[src/rtl/hazard_ctrl_pkg.sv]
// Shared types for the pipeline hazard sequencer: FSM state,
// register-index type and the per-latch enable/flush pair.
package hazard_ctrl_pkg;

  localparam int HZ_REG_W = 5;

  typedef logic [HZ_REG_W-1:0] regbits_t;

  typedef enum logic [1:0] {
    RUN     = 2'd0,
    DWAIT   = 2'd1,
    HALTING = 2'd2,
    HALTED  = 2'd3
  } hzstate_t;

  // Control pair for one pipeline latch.
  typedef struct packed {
    logic en;
    logic flush;
  } pipe_ctrl_t;

  // Latch holds its contents.
  localparam pipe_ctrl_t LC_HOLD  = '{en: 1'b0, flush: 1'b0};
  // Latch captures the upstream stage.
  localparam pipe_ctrl_t LC_ADV   = '{en: 1'b1, flush: 1'b0};
  // Latch clears to a bubble.
  localparam pipe_ctrl_t LC_FLUSH = '{en: 1'b0, flush: 1'b1};
  // Both bits set: mem/wb during a data-cache wait, where flush wins.
  localparam pipe_ctrl_t LC_KILL  = '{en: 1'b1, flush: 1'b1};

endpackage

[src/rtl/hazard_ctrl_detect.sv]
// Load-use comparator: the load in execute writes a register that the
// instruction in decode reads. Register 0 is never a real dependency.
module hazard_detect #(
  parameter int REG_W = 5
) (
  input  logic             dREN_E,
  input  logic [REG_W-1:0] wsel_E,
  input  logic [REG_W-1:0] rs_D,
  input  logic [REG_W-1:0] rt_D,
  output logic             stall
);

  assign stall = dREN_E && (wsel_E != '0) &&
                 ((wsel_E == rs_D) || (wsel_E == rt_D));

endmodule

[src/rtl/hazard_ctrl.sv]
// Central pipeline sequencer for the 5-stage CPU. Drives pc/fd/de/em/mw
// enables and flushes and sequences data-cache waits and the halt drain.
// Optional statistics counters: define HAZARD_CTRL_STATS_EN.
module hazard_ctrl
  import hazard_ctrl_pkg::*;
#(
  parameter int REG_W = 5,
  parameter int CNT_W = 32
) (
  input  logic             CLK,
  input  logic             RST,
  input  logic             ihit,
  input  logic             dhit,
  input  logic             dREN_M,
  input  logic             dWEN_M,
  input  logic             dREN_E,
  input  logic [REG_W-1:0] wsel_E,
  input  logic [REG_W-1:0] rs_D,
  input  logic [REG_W-1:0] rt_D,
  input  logic             redirect_E,
  input  logic             halt_M,
  input  logic             halt_W,
  output logic             pc_en,
  output logic             fd_en,
  output logic             fd_flush,
  output logic             de_en,
  output logic             de_flush,
  output logic             em_en,
  output logic             em_flush,
  output logic             mw_en,
  output logic             mw_flush,
  output logic             halt
`ifdef HAZARD_CTRL_STATS_EN
  ,
  output logic [CNT_W-1:0] stall_cnt,
  output logic [CNT_W-1:0] flush_cnt,
  output logic [CNT_W-1:0] dwait_cnt
`endif
);

  typedef logic [CNT_W-1:0] cnt_t;

  hzstate_t   state, state_nxt;
  logic       halt_q;
  logic       load_use;
  logic       dmem_wait;
  logic       mem_busy;
  logic       redirect_fl;
  pipe_ctrl_t fd_c, de_c, em_c, mw_c;

  hazard_detect #(.REG_W(REG_W)) u_detect (
    .dREN_E (dREN_E),
    .wsel_E (wsel_E),
    .rs_D   (rs_D),
    .rt_D   (rt_D),
    .stall  (load_use)
  );

  // An access issued this cycle that has not completed.
  assign dmem_wait = (dREN_M || dWEN_M) && !dhit;
  // Memory stage is still blocked, including the cycles spent in DWAIT.
  assign mem_busy  = dmem_wait || ((state == DWAIT) && !dhit);

  // State register and registered halt flag.
  always_ff @(posedge CLK) begin
    if (RST) begin
      state  <= RUN;
      halt_q <= 1'b0;
    end else begin
      state <= state_nxt;
      if ((state == HALTING) && halt_W) halt_q <= 1'b1;
    end
  end

  // Next state: a pending memory access is always resolved before the
  // halt drain begins, so a store ahead of the halt still completes.
  always_comb begin
    state_nxt = state;
    unique case (state)
      RUN: begin
        if (dmem_wait)   state_nxt = DWAIT;
        else if (halt_M) state_nxt = HALTING;
      end
      DWAIT: begin
        if (dhit) state_nxt = halt_M ? HALTING : RUN;
      end
      HALTING: begin
        if (halt_W) state_nxt = HALTED;
      end
      HALTED: state_nxt = HALTED;
    endcase
  end

  // Output mux. In DWAIT the hit cycle falls through to the RUN rules so
  // the completed access advances into writeback without an extra cycle.
  always_comb begin
    pc_en       = 1'b0;
    fd_c        = LC_HOLD;
    de_c        = LC_HOLD;
    em_c        = LC_HOLD;
    mw_c        = LC_HOLD;
    redirect_fl = 1'b0;
    unique case (state)
      RUN, DWAIT: begin
        if (mem_busy) begin
          mw_c = LC_KILL;
        end else if (redirect_E) begin
          // Redirect wins over load-use and icache miss: the younger
          // slots are discarded and fetch restarts at the target.
          pc_en       = 1'b1;
          fd_c        = LC_FLUSH;
          de_c        = LC_FLUSH;
          em_c        = LC_ADV;
          mw_c        = LC_ADV;
          redirect_fl = 1'b1;
        end else if (load_use || !ihit) begin
          de_c = LC_FLUSH;
          em_c = LC_ADV;
          mw_c = LC_ADV;
        end else begin
          pc_en = 1'b1;
          fd_c  = LC_ADV;
          de_c  = LC_ADV;
          em_c  = LC_ADV;
          mw_c  = LC_ADV;
        end
      end
      HALTING: begin
        if (dmem_wait) begin
          mw_c = LC_KILL;
        end else begin
          fd_c = LC_FLUSH;
          de_c = LC_FLUSH;
          em_c = LC_FLUSH;
          mw_c = LC_ADV;
        end
      end
      HALTED: ;
    endcase
  end

  assign fd_en    = fd_c.en;
  assign fd_flush = fd_c.flush;
  assign de_en    = de_c.en;
  assign de_flush = de_c.flush;
  assign em_en    = em_c.en;
  assign em_flush = em_c.flush;
  assign mw_en    = mw_c.en;
  assign mw_flush = mw_c.flush;
  assign halt     = halt_q;

`ifdef HAZARD_CTRL_STATS_EN
  cnt_t stall_q, flush_q, dwait_q;

  // Saturating statistics counters, frozen once the CPU has halted.
  always_ff @(posedge CLK) begin
    if (RST) begin
      stall_q <= '0;
      flush_q <= '0;
      dwait_q <= '0;
    end else if (state != HALTED) begin
      if ((state == RUN) && !pc_en && (stall_q != '1))
        stall_q <= stall_q + cnt_t'(1);
      if (redirect_fl && (flush_q != '1))
        flush_q <= flush_q + cnt_t'(1);
      if ((state == DWAIT) && (dwait_q != '1))
        dwait_q <= dwait_q + cnt_t'(1);
    end
  end

  assign stall_cnt = stall_q;
  assign flush_cnt = flush_q;
  assign dwait_cnt = dwait_q;
`endif

endmodule

[config.mk]
export PLATFORM = asap7
export DESIGN_NAME = hazard_ctrl
export DESIGN_NICKNAME = d
export VERILOG_FILES = /design/src/rtl/hazard_ctrl_pkg.sv /design/src/rtl/hazard_ctrl_detect.sv /design/src/rtl/hazard_ctrl.sv
export SDC_FILE = /design/constraint.sdc
export NUM_CORES = 1
export LEC_CHECK = 0
export BUFFER_PORTS_ARGS = -buffer_cell BUFx2_ASAP7_75t_R
export CORE_AREA = 1.2 1.2 5.3 5.5
export CORNER = TC
export CTS_BUF_LIST = BUFx2_ASAP7_75t_R
export DETAILED_ROUTE_END_ITERATION = 10
export DIE_AREA = 0 0 6.5 6.7
export PLACE_DENSITY = 0.77
export SYNTH_ARGS = -nofsm -noshare
export SYNTH_HDL_FRONTEND = slang
export SYNTH_SLANG_ARGS = --single-unit
[constraint.sdc]
# times in ps, capacitances in fF
create_clock -name CLK -period 311 [get_ports CLK]
set_input_delay 15.55 -clock CLK [delete_from_list [all_inputs] [get_ports CLK]]
set_output_delay 15.55 -clock CLK [all_outputs]
set_load 3 [all_outputs]
[asap7_excerpts/config.mk]
# From asap7/config.mk (excerpt)
# The design's config.mk overrides what is set with ?=.
export DONT_USE_CELLS          = *x1p*_ASAP7* *xp*_ASAP7*
export DONT_USE_CELLS          += SDF* ICG*
export IO_PLACER_H             ?= M4
export IO_PLACER_V             ?= M5
export MIN_ROUTING_LAYER       ?= M2
export MIN_CLK_ROUTING_LAYER   ?= M4
export MAX_ROUTING_LAYER       ?= M7
[asap7_excerpts/tech.lef]
# From asap7/lef/asap7_tech_1x_201209.lef (excerpt)
LAYER M2
  TYPE ROUTING ;
  DIRECTION HORIZONTAL ;
  WIDTH 0.018 ;
  PITCH 0.045 0.036 ;
END M2
LAYER M3
  TYPE ROUTING ;
  DIRECTION VERTICAL ;
  PITCH 0.036 ;
  WIDTH 0.018 ;
END M3
LAYER M4
  TYPE ROUTING ;
  DIRECTION HORIZONTAL ;
  PITCH 0.048 ;
  WIDTH 0.024 ;
END M4
LAYER M5
  TYPE ROUTING ;
  DIRECTION VERTICAL ;
  PITCH 0.048 ;
  WIDTH 0.024 ;
END M5
LAYER M6
  TYPE ROUTING ;
  DIRECTION HORIZONTAL ;
  PITCH 0.064 ;
  WIDTH 0.032 ;
END M6
LAYER M7
  TYPE ROUTING ;
  DIRECTION VERTICAL ;
  PITCH 0.064 ;
  WIDTH 0.032 ;
  TYPE ROUTING ;
  DIRECTION VERTICAL ;
END M7
# From asap7/lef/asap7sc7p5t_28_R_1x_220121a.lef (excerpt)
SITE asap7sc7p5t
  CLASS CORE ;
  SIZE 0.054 BY 0.270 ;
END asap7sc7p5t
[asap7_excerpts/setRC.tcl]
# From asap7/setRC.tcl (excerpt)
# kohm/um and fF/um, for estimates until the routed wires are extracted.
set_layer_rc -layer M2 -resistance 4.62311E-02 -capacitance 1.84542E-01
set_layer_rc -layer M3 -resistance 3.63251E-02 -capacitance 1.53955E-01
set_layer_rc -layer M4 -resistance 2.03083E-02 -capacitance 1.89434E-01
set_layer_rc -layer M5 -resistance 1.93005E-02 -capacitance 1.71593E-01
set_layer_rc -layer M6 -resistance 1.18619E-02 -capacitance 1.76146E-01
set_layer_rc -layer M7 -resistance 1.25311E-02 -capacitance 1.47030E-01
set_wire_rc -signal -resistance 3.23151E-02 -capacitance 1.73323E-01
set_wire_rc -clock -resistance 5.13971E-02 -capacitance 1.44549E-01
[asap7_excerpts/cells.lib]
/* Parts of the Liberty data used for synthesis and timing (excerpt, values as in the source).
   Cells: for some kinds of gate, the type with the most total area after synthesis of run 1. Some
   cells of the worst setup path after synthesis of run 1 are included. Some of that path's arcs
   have their delay table, with only the index points near the path's slews and loads. Of an arc's
   conditions, only those that set its delay on the path are kept. Units and nominal conditions, the
   same in each file, are given once. Everything else is left out. */
/* asap7/lib/NLDM/asap7sc7p5t_INVBUF_RVT_TT_nldm_220122.lib.gz */
library (asap7sc7p5t_INVBUF_RVT_TT_nldm_211120) {
  delay_model : table_lookup;
  capacitive_load_unit (1,ff);
  leakage_power_unit : "1pW";
  time_unit : "1ps";
  voltage_unit : "1V";
  nom_temperature : 25;
  nom_voltage : 0.7;
  operating_conditions (PVT_0P7V_25C) {
    process : 1;
    temperature : 25;
    voltage : 0.7;
  }
  lu_table_template (delay_template_7x7_x1) {
    variable_1 : input_net_transition;
    variable_2 : total_output_net_capacitance;
  }
  cell (BUFx2_ASAP7_75t_R) {
    area : 0.0729;
    pin (Y) {
      direction : output;
      function : "A";
      timing () {
        related_pin : "A";
        timing_sense : positive_unate;
        timing_type : combinational;
        cell_rise (delay_template_7x7_x1) {
          index_1 ("20, 40, 80");
          index_2 ("2.88, 5.76");
          values ( \
            "25.515, 31.5351", \
            "31.04, 37.1229", \
            "38.488, 44.615" \
          );
        }
      }
    }
    pin (A) {
      direction : input;
      capacitance : 0.534279;
    }
  }
  cell (INVx3_ASAP7_75t_R) {
    area : 0.0729;
    pin (Y) {
      direction : output;
      function : "!A";
      timing () {
        related_pin : "A";
        timing_sense : negative_unate;
        timing_type : combinational;
        cell_rise (delay_template_7x7_x1) {
          index_1 ("20, 40, 80");
          index_2 ("2.88, 5.76, 11.52");
          values ( \
            "12.6132, 17.0909, 24.6852", \
            "17.0825, 23.2044, 32.3012", \
            "23.0968, 31.5099, 44.1466" \
          );
        }
      }
    }
    pin (A) {
      direction : input;
      capacitance : 1.76686;
    }
  }
}
/* asap7/lib/NLDM/asap7sc7p5t_OA_RVT_TT_nldm_211120.lib.gz */
library (asap7sc7p5t_OA_RVT_TT_nldm_211120) {
  lu_table_template (delay_template_7x7_x1) {
    variable_1 : input_net_transition;
    variable_2 : total_output_net_capacitance;
  }
  cell (OA21x2_ASAP7_75t_R) {
    area : 0.10206;
    leakage_power () {
      value : 177.822;
    }
    pin (Y) {
      direction : output;
      function : "(A1 * B) + (A2 * B)";
      timing () {
        related_pin : "A1";
        timing_sense : positive_unate;
        timing_type : combinational;
        cell_rise (delay_template_7x7_x1) {
          index_1 ("20, 40, 80, 160");
          index_2 ("1.44, 2.88, 5.76");
          values ( \
            "25.8528, 29.4723, 35.859", \
            "31.4207, 35.1185, 41.488", \
            "39.0918, 42.889, 49.3248", \
            "49.5126, 53.5061, 60.0619" \
          );
        }
      }
    }
    pin (A1) {
      direction : input;
      capacitance : 0.554684;
    }
    pin (A2) {
      direction : input;
      capacitance : 0.584891;
    }
    pin (B) {
      direction : input;
      capacitance : 0.572654;
    }
  }
  cell (OAI21x1_ASAP7_75t_R) {
    area : 0.11664;
    pin (Y) {
      direction : output;
      function : "(!A1 * !A2) + (!B)";
      timing () {
        related_pin : "B";
        timing_sense : negative_unate;
        timing_type : combinational;
        when : "(!A1 * A2)";
        cell_fall (delay_template_7x7_x1) {
          index_1 ("10, 20");
          index_2 ("2.88, 5.76");
          values ( \
            "16.1018, 24.424", \
            "19.373, 27.5656" \
          );
        }
      }
    }
    pin (A1) {
      direction : input;
      capacitance : 1.1124;
    }
    pin (A2) {
      direction : input;
      capacitance : 0.952497;
    }
    pin (B) {
      direction : input;
      capacitance : 1.25069;
    }
  }
}
/* asap7/lib/NLDM/asap7sc7p5t_SEQ_RVT_TT_nldm_220123.lib */
library (asap7sc7p5t_SEQ_RVT_TT_nldm_220123) {
  lu_table_template (delay_template_7x7) {
    variable_1 : input_net_transition;
    variable_2 : total_output_net_capacitance;
  }
  cell (DFFHQNx1_ASAP7_75t_R) {
    area : 0.2916;
    leakage_power () {
      value : 229.737;
    }
    pin (QN) {
      direction : output;
      function : "IQN";
      timing () {
        related_pin : "CLK";
        timing_sense : non_unate;
        timing_type : rising_edge;
        cell_rise (delay_template_7x7) {
          index_1 ("5, 10");
          index_2 ("2.88, 5.76, 11.52");
          values ( \
            "59.6949, 73.0025, 96.6372", \
            "61.4278, 74.7336, 98.3684" \
          );
        }
      }
    }
    pin (CLK) {
      direction : input;
      capacitance : 0.474736;
    }
    pin (D) {
      direction : input;
      capacitance : 0.558822;
    }
    ff (IQN,IQNN) {
      clocked_on : "CLK";
      next_state : "!D";
    }
  }
}
/* asap7/lib/NLDM/asap7sc7p5t_SIMPLE_RVT_TT_nldm_211120.lib.gz */
library (asap7sc7p5t_SIMPLE_RVT_TT_nldm_211120) {
  lu_table_template (delay_template_7x7_x1) {
    variable_1 : input_net_transition;
    variable_2 : total_output_net_capacitance;
  }
  cell (AND3x1_ASAP7_75t_R) {
    area : 0.08748;
    leakage_power () {
      value : 100.76;
    }
    pin (Y) {
      direction : output;
      function : "(A * B * C)";
    }
    pin (A) {
      direction : input;
      capacitance : 0.589755;
    }
    pin (B) {
      direction : input;
      capacitance : 0.553015;
    }
    pin (C) {
      direction : input;
      capacitance : 0.55229;
    }
  }
  cell (AND4x2_ASAP7_75t_R) {
    area : 0.11664;
    pin (Y) {
      direction : output;
      function : "(A * B * C * D)";
      timing () {
        related_pin : "C";
        timing_sense : positive_unate;
        timing_type : combinational;
        cell_rise (delay_template_7x7_x1) {
          index_1 ("10, 20");
          index_2 ("2.88, 5.76");
          values ( \
            "41.1861, 48.8631", \
            "43.0265, 50.7215" \
          );
        }
      }
    }
    pin (A) {
      direction : input;
      capacitance : 0.594102;
    }
    pin (B) {
      direction : input;
      capacitance : 0.551155;
    }
    pin (C) {
      direction : input;
      capacitance : 0.548683;
    }
    pin (D) {
      direction : input;
      capacitance : 0.565816;
    }
  }
  cell (XOR2x2_ASAP7_75t_R) {
    area : 0.16038;
    leakage_power () {
      value : 239.295;
    }
    pin (Y) {
      direction : output;
      function : "(A * !B) + (!A * B)";
    }
    pin (A) {
      direction : input;
      capacitance : 0.920837;
    }
    pin (B) {
      direction : input;
      capacitance : 0.972031;
    }
  }
}
* Word-level counts from Yosys, hierarchy flattened
Index checks and enable logic that the tools add are counted.
** Storage, ports and cells
- Flip-flop bits (word level) :: 3
- Output and inout port bits :: 10
- Bits of input ports :: 25
** Cells by class
- Equal/unequal tests :: 8
- Multiplexer cells :: 24
- Reduce and logical (&&, ||, !) cells :: 15
** Operator list (count)
- two-way mux 2 bit :: 12
- one-hot mux 2 bit (2 select lines) :: 4
- == test 5 bit :: 2
- one-hot mux 2 bit (4 select lines) :: 1
- two-way mux 1 bit :: 7
- logical AND 1 bit :: 5
- nonzero test 5 bit :: 1
- == test 2 bit, second input constant :: 2
- logical OR 1 bit :: 4
- inequality test 2 bit, second input constant :: 2
- inequality test 3 bit, second input constant :: 1
- AND reduction 3 bit :: 1
- == test 2 x 1 -> 1 bit, second input constant :: 1
- zero test 1 bit :: 2
- zero test 2 bit :: 1
- OR reduction 2 bit :: 1

* Logic depth before layout (Yosys ltp)
Gate-level depths: netlist of run 1.
- Depth after elaboration :: 8
- Depth in mapped cells :: 5
- Depth with buffers taken out :: 5

* Hierarchy
A second synthesis of run 1 with hierarchy kept.
** Unflattened totals
- Cells, all modules :: 51
- Area total of the unflattened synthesis :: 6.196 um2
** Modules (own cells, without submodules)
- hazard_ctrl :: times used 1, cells an instance 37, area each 4.024 um2
- hazard_detect :: times used 1, cells an instance 14, area each 2.172 um2

* Worst setup path before layout of run 1
OpenSTA, ideal clock, no wires.
- Path type :: reg2out
- From :: register state[0]
- To :: output port fd_en
- Path buffers :: 1
- Data arrival time :: 206.8 ps
- Path slack :: 88.7 ps
- Cell stages (with the launch flop) :: 6
- Path through :: DFFHQNx1 OA21x2 OAI21x1 INVx3 AND4x2 BUFx2
** On the way
- Longest elaborated chain between the ends :: 5
** Ends and longest elaborated chain
- start, declared :: line hazard_ctrl.sv:43 : hzstate_t state, state_nxt;
- start signal, assigned :: line hazard_ctrl.sv:70 : state <= state_nxt;
- == test 2 x 1 -> 1 bit :: line hazard_ctrl.sv:62, hazard_ctrl.sv:103
- logical AND 1 bit :: line hazard_ctrl.sv:62 : assign mem_busy = dmem_wait || ((state == DWAIT) && !dhit);
- logical OR 1 bit :: line hazard_ctrl.sv:62
- two-way mux 2 bit :: line hazard_ctrl.sv:105 : if (mem_busy) begin
- one-hot mux 2 bit (2 select lines) * :: line hazard_ctrl.sv:103 : unique case (state)
- end, declared :: line hazard_ctrl.sv:24 : output logic fd_en,
Mark *: on every way between the ends. The rest lies on a longest branch, timed or not.

* Worst setup path in the final report of run 1
- From :: register state[0]
- To :: output port de_flush
** On the way
- Longest elaborated chain between the ends :: 5
** Ends and longest elaborated chain
- == test 2 x 1 -> 1 bit :: line hazard_ctrl.sv:62, hazard_ctrl.sv:103
- logical AND 1 bit :: line hazard_ctrl.sv:62
- logical OR 1 bit :: line hazard_ctrl.sv:62
- two-way mux 2 bit :: line hazard_ctrl.sv:105
- one-hot mux 2 bit (2 select lines) * :: line hazard_ctrl.sv:103
- end, declared :: line hazard_ctrl.sv:27 : output logic de_flush,
Marks and branches as above.

* Cells and area after synthesis of run 1, for the excerpt's cell types
** Instances and area
- XOR2x2 :: count 10, area of all instances 1.604 um2
- DFFHQNx1 :: count 3, area of all instances 0.875 um2
- OA21x2 :: count 5, area of all instances 0.510 um2
- AND3x1 :: count 5, area of all instances 0.437 um2
- OAI21x1 :: count 2, area of all instances 0.233 um2
- AND4x2 :: count 1, area of all instances 0.117 um2
- BUFx2 :: count 1, area of all instances 0.073 um2
- INVx3 :: count 1, area of all instances 0.073 um2
- other types (11) :: count 24, area of all instances 2.012 um2
- total :: count 52, area of all instances 5.934 um2

* Worst setup path after synthesis of run 1, arc by arc
OpenSTA, ideal clock, no wires.
** Launch
- Path type :: reg2out
- Clock arrival at the launching flip-flop :: 0.0 ps
** Arc by arc
- DFFHQNx1 :: timing arc CLK->QN, edges rise->rise, input transition 0.0 ps, fanout 8, load capacitance 4.45 fF, arc delay 65.2 ps
- OA21x2 :: timing arc A1->Y, edges rise->rise, input transition 50.0 ps, fanout 1, load capacitance 1.25 fF, arc delay 32.8 ps
- OAI21x1 :: timing arc B->Y, edges rise->fall, input transition 12.4 ps, fanout 4, load capacitance 3.88 fF, arc delay 19.8 ps
- INVx3 :: timing arc A->Y, edges fall->rise, input transition 29.6 ps, fanout 3, load capacitance 3.99 fF, arc delay 16.8 ps
- AND4x2 :: timing arc C->Y, edges rise->rise, input transition 19.3 ps, fanout 2, load capacitance 3.53 fF, arc delay 44.6 ps
- BUFx2 :: timing arc A->Y, edges rise->rise, input transition 26.3 ps, fanout 1, load capacitance 3.00 fF, arc delay 27.5 ps
** At the end point
- Data arrival time :: 206.8 ps
- Required time :: 295.5 ps
- Path slack :: 88.7 ps

==> results of run 1 <==
[per-layer routing]
layer	part of all wire	vias to the layer above
M1	-	254
M2	0.37	292
M3	0.39	54
M4	0.17	12
M5	0.072	0
M6	0	0
M7	0	-
[cell type report]
type                       instances  share of cell area
timing repair buffer              34               0.261
tap                               30              0.0920
inverter                           7              0.0353
multi-input combinational         41               0.489
sequential                         3              0.0920
clock buffer                       4              0.0307
[layout by cell type, fill, tap and decap left out, types with 3 or more instances in the layout]
| master | count |
|---|---|
| XOR2x2 | 10 |
| DFFHQNx1 | 3 |
| INVx1 | 6 |
| NAND2x1 | 3 |
| AND3x1 | 5 |
| BUFx2 | 38 |
| OA21x2 | 5 |
| AO21x1 | 3 |
[state kept, by name (all words and copies together) (netlist names)]
signal  cells
halt        1
state       2
[worst max-delay path, delay by kind of cell, from the launching register on]
kind / cells / cell delay (ps)
AO/OA/AOI/OAI: 4 / 105
buffers and inverters: 2 / 36
flip-flops: 1 / 70
[synth_stat cells]
master / count
NOR2x1: 2
AO21x2: 1
AOI21x1: 1
AO32x1: 1
AND3x1: 5
AND4x2: 1
OR5x2: 1
OR5x1: 2
OR3x1: 2
INVx3: 1
OA21x2: 5
XOR2x2: 10
OAI21x1: 2
OR2x2: 2
DFFHQNx1: 3
INVx1: 6
BUFx2: 1
AO21x1: 3
NAND2x1: 3
[through the flow]
step | area, um^2 | power (W) | std cells
2_1_floorplan | 5.93 | 0.0000353 | 52
3_3_place_gp | 9.21 | 0.0000466 | 115
3_5_place_dp | 9.21 | 0.0000468 | 115
4_1_cts | 9.51 | 0.0000663 | 119
5_1_grt | 9.51 | 0.0000685 | 119
6_report | 9.51 | 0.0000660 | 119
[power breakdown]
group	leakage, nW	total [W]	internal (W)	switching, W
Combinational	6.54	0.0000322	0.0000180	0.0000142
Clock	0.273	0.0000195	0.0000128	0.00000670
Sequential	0.678	0.0000143	0.0000128	0.00000140
Total	7.49	0.0000660	0.0000436	0.0000223
[path summary, 6_finish.rpt]
kind / from / endpoint / slack (ps) / cells past startpoint
setup / recovery: state[0] / de_flush / 48 / 6
hold / removal: RST / state[0] / 8 / 3
setup reg to reg: state[0] / state[0] / 148 / 3
hold reg to reg: halt / halt / 68 / 2
[logic make-up after synthesis]
family | Yosys count | share of synthesized area
buf+inv | 8 | 0.0688
simple gates | 18 | 0.287
compound gates | 13 | 0.226
xor+xnor | 10 | 0.270
flops | 3 | 0.147
==> results.toml, run 1 <==
[drt]
remaining_drc_errors = 0
viasPerCell = 5.14
wl_m3_um = 59
routedLengthm2_um = 56
finalWirelength_um = 153
drtIter0Drc = 26
dr_total_vias = 612
postRouteAntennaNets = 0
m4_length_um = 26
wl_per_cell_um = 1.29
first_pass_iters = 2

[clock_network]
cts_tree = "built"
clock-sinks = 3
numCtsBuffers = 3
clock_latency_ps = 35
cts-root-buf = "BUFx2"
cts_setup_buffers = 0
clockBufferDepth = 2
clk_pin_slew_worst_paths_ps = 11
h-tree-depth = 1
postCtsResizedCells = 0
cts_hold_buf = 0

[global_route]
grt_pass1_wl_um = 248
grt_pass1_vias = 625
use_m2 = 0.0881
grt_overflow = 0
grt_start_max_net_pins = 9
top_usage_layer = "M2"
gr-usage-m4 = 0.0291
grt_util_m3 = 0.0755
grt_usage = 0.0461

[synth]
synth_area_leaders = "XOR2x2 27%, DFFHQNx1 15%, OA21x2 8.6%"
syn_area_um2 = 5.93
synth.largest_area_cell = "XOR2x2"
syn_inst = 52
yosys_warnings = 1
yosysSeqAreaShare = 0.147
synth_fp_nets = 77
synth_top_area_share = 0.270
ys_types = 19
synth_seq_cells = 3
syn_area_per_cell_um2 = 0.114

[timing]
hold_viol = 0
max_clock_freq_mhz = 3810
setup_violations = 0
setup_slack_ps = 48.4
fin_tns_setup_ps = 0
hold-worst-slack_ps = 8.38
grt_setup_unrepaired = "false"
period_minus_slack_ps = 263
fin_crit_sh = 0.844
relSlewSlack = 0.822
tightest_slew_ps = 57.1
finClkSkew_ps = 1.41
maxSlewViolCount = 0

[floorplan]
rows = 15
ios = 35
dieArea_um2 = 43.6
die_y_um = 6.70
start_util = 0.362
coreArea_um2 = 16.4
die_width_um = 6.50

[layout]
multi_input_area_um2 = 4.65
synthToLayoutAreaGrowth_pct = 60.2
fin_util = 0.580
nets = 115
fillers = 96
seq_area_um2 = 0.875
num_antenna_cells = 0
drive_gt1_frac = 0.663

[min_path]
hold_path_class = "primary input to flop"

[place]
pre_cts_ws_ps = 88.2
io_buffers = 34
dp_hpwl_um = 133
gp_congestion = 0.467

[worst_setup_path]
path_class = "flop to output port"
crit_path_max_incr_delay_ps = 70
end_kind = "output port"
critPathLaunchType = "flop"
required_ps = 295
slowest_stage = "DFFHQNx1"
cp.arrival_ps = 247
crit_chain = "OA21x2 > OAI21x1 > INVx3 > AO32x1 > AO21x2 > BUFx2"
crit_path_max_fanout = 8

[job]
max_cap_viol_count = 0

[power_and_ir_drop]
vdd_drop_max_mv = 1.41
powerDensity_nw_per_um2 = 6940
leakagePower_nw = 7.49

[status]
status = "finished clean"
No activity file was read; power rests on OpenSTA's default activity.
==> inputs of run 2 (changes only) <==
Settings changed: PLACE_DENSITY 0.77 to 0.8.
Clock period 311 ps to 240 ps, I/O delays scaled along.
==> run 2 against run 1 <==
  * Sequential power rose by 21%
  * Clock power rose by 24%
  * First-iteration DRC count fell by 100%
  * Sequential share of layout area fell by 0.34 points
  * Core utilization rose by 2.2 points
  * Routed wire length rose by 3.3%
  * Die area did not move
  * Design area rose by 3.8%
  * Non-clock buffer count rose by 4
  * Setup slack got worse by 40 ps
  * Critical endpoint unchanged
  * Largest cell class unchanged
  * Highest routed layer unchanged
==> results.toml, run 2 (synthesized netlist as in run 1, its figures left out) <==
[power_and_ir_drop]
clockPowerShare = 0.275
vdd_drop_max_mv = 2.06
pwr-share-seq = 0.197
leakagePower_nw = 7.99
p_sw_w = 0.0000285
internal_power_w = 0.0000593
comb_power_share = 0.529
swShare = 0.324
powerDensity_nw_per_um2 = 8900

[worst_setup_path]
end_kind = "output port"
crit_chain = "OA21x2 > OAI21x1 > INVx3 > AO32x1 > AO21x2 > BUFx3"
critPathLaunchType = "flop"
cp.arrival_ps = 219
path_class = "flop to output port"
critPathBufInv = 2
slowest_stage = "DFFHQNx1"
critical-path-top-delay-family = "compound AO/OA/AOI/OAI gates"
required_ps = 228
crit_path_max_incr_delay_ps = 52
crit_path_max_fanout = 4

[drt]
drtIter0Drc = 0
postRouteAntennaNets = 0
first_pass_iters = 1
dr_total_vias = 636
wl_per_cell_um = 1.28
remaining_drc_errors = 0
finalWirelength_um = 158
viasPerCell = 5.17

[timing]
finClkSkew_ps = 1.29
relSlewSlack = 0.866
fin_tns_setup_ps = 0
max_clock_freq_mhz = 4330
setup_violations = 0
maxSlewViolCount = 0
tightest_slew_ps = 43.0
hold-worst-slack_ps = 5.26
fin_crit_sh = 0.963
grt_setup_unrepaired = "false"
hold_viol = 0
period_minus_slack_ps = 231
setup_slack_ps = 8.79

[clock_network]
numCtsBuffers = 3
cts_tree = "built"
clock-sinks = 3
clock_latency_ps = 34
cts_hold_buf = 0
clk_pin_slew_worst_paths_ps = 10
cts-root-buf = "BUFx2"
clockBufferDepth = 2
h-tree-depth = 1

[layout]
largest_reg_flops = 2
drive_gt1_frac = 0.677
stdcell_count = 123
top_register = "state"
synthToLayoutAreaGrowth_pct = 66.3
num_antenna_cells = 0
nets = 119
finalInstanceArea_um2 = 9.87
layout_commonest_cell = "BUFx2"
final_cell_mix = "37 x BUFx2, 10 x XOR2x2, 6 x INVx1"

[min_path]
hold_path_class = "primary input to flop"

[floorplan]
coreArea_um2 = 16.4
die_y_um = 6.70
dieArea_um2 = 43.6
start_util = 0.362
rows = 15
ios = 35
die_width_um = 6.50

[place]
pre_cts_ws_ps = 42.3
io_buffers = 34
gp_congestion = 0.473
place_inst = 117
post_dp_cell_area_um2 = 9.39
dp_hpwl_um = 139

[global_route]
grt_usage = 0.0468
top_usage_layer = "M2"
grt_pass1_wl_um = 257
grt_overflow = 0
grt_start_max_net_pins = 8
gr-usage-m4 = 0.0330
use_m2 = 0.0870
grt_util_m3 = 0.0800
grt_pass1_vias = 646

[job]
max_cap_viol_count = 0

[status]
status = "finished clean"
## run 2: cell count changes in the layout (fill, tap and decap cells not counted)
cell   delta
BUFx3     +5
BUFx2     -1
## run 2: worst reg2reg max path, delay by kind of cell, from the launching register on
family,cells,stage delay (ps)
buffers and inverters,1,26
AOI/OAI and AO/OA,3,65
DFF,1,53
## run 2: routing by layer
metal	vias to the layer above	wire, um
M1	262	-
M2	311	57
M3	51	65
M4	12	22
M5	0	12
M6	0	0
M7	-	0
## run 2: timing repair
action                                  CTS  global route
resized for setup                         0             1
endpoints found under the setup margin    0             1
setup buffers                             0             2
## run 2: area by class of cell
class                      instances  area, um^2
fill                             104        6.53
multi-input combinational         41        4.65
timing repair buffer              38        2.84
sequential                         3       0.875
tap                               30       0.875
inverter                           7       0.335
clock buffer                       4       0.292
## run 2: power by group through the flow
stage	clock [W]	sequential (W)	combinational, W
after floorplan	0	0.0000186	0.0000271
after global placement	0	0.0000175	0.0000443
after detailed placement	0	0.0000176	0.0000445
after CTS	0.0000245	0.0000173	0.0000446
after global routing	0.0000258	0.0000173	0.0000488
final	0.0000241	0.0000173	0.0000464
## run 2: final timing paths
path	start	endpoint	slack, ps	depth (start not counted)
worst min-delay path	RST	state[0]	5	3
worst min register to register	halt	halt	69	2
worst max register to register	state[0]	state[1]	82	4
worst max-delay path	state[0]	de_flush	9	6
## run 2: metrics by stage
step	util	total power, W
after floorplan	-	0.0000457
after global placement	0.572	0.0000618
after detailed placement	0.572	0.0000621
after CTS	0.590	0.0000864
after global routing	0.602	0.0000919
final	0.602	0.0000878
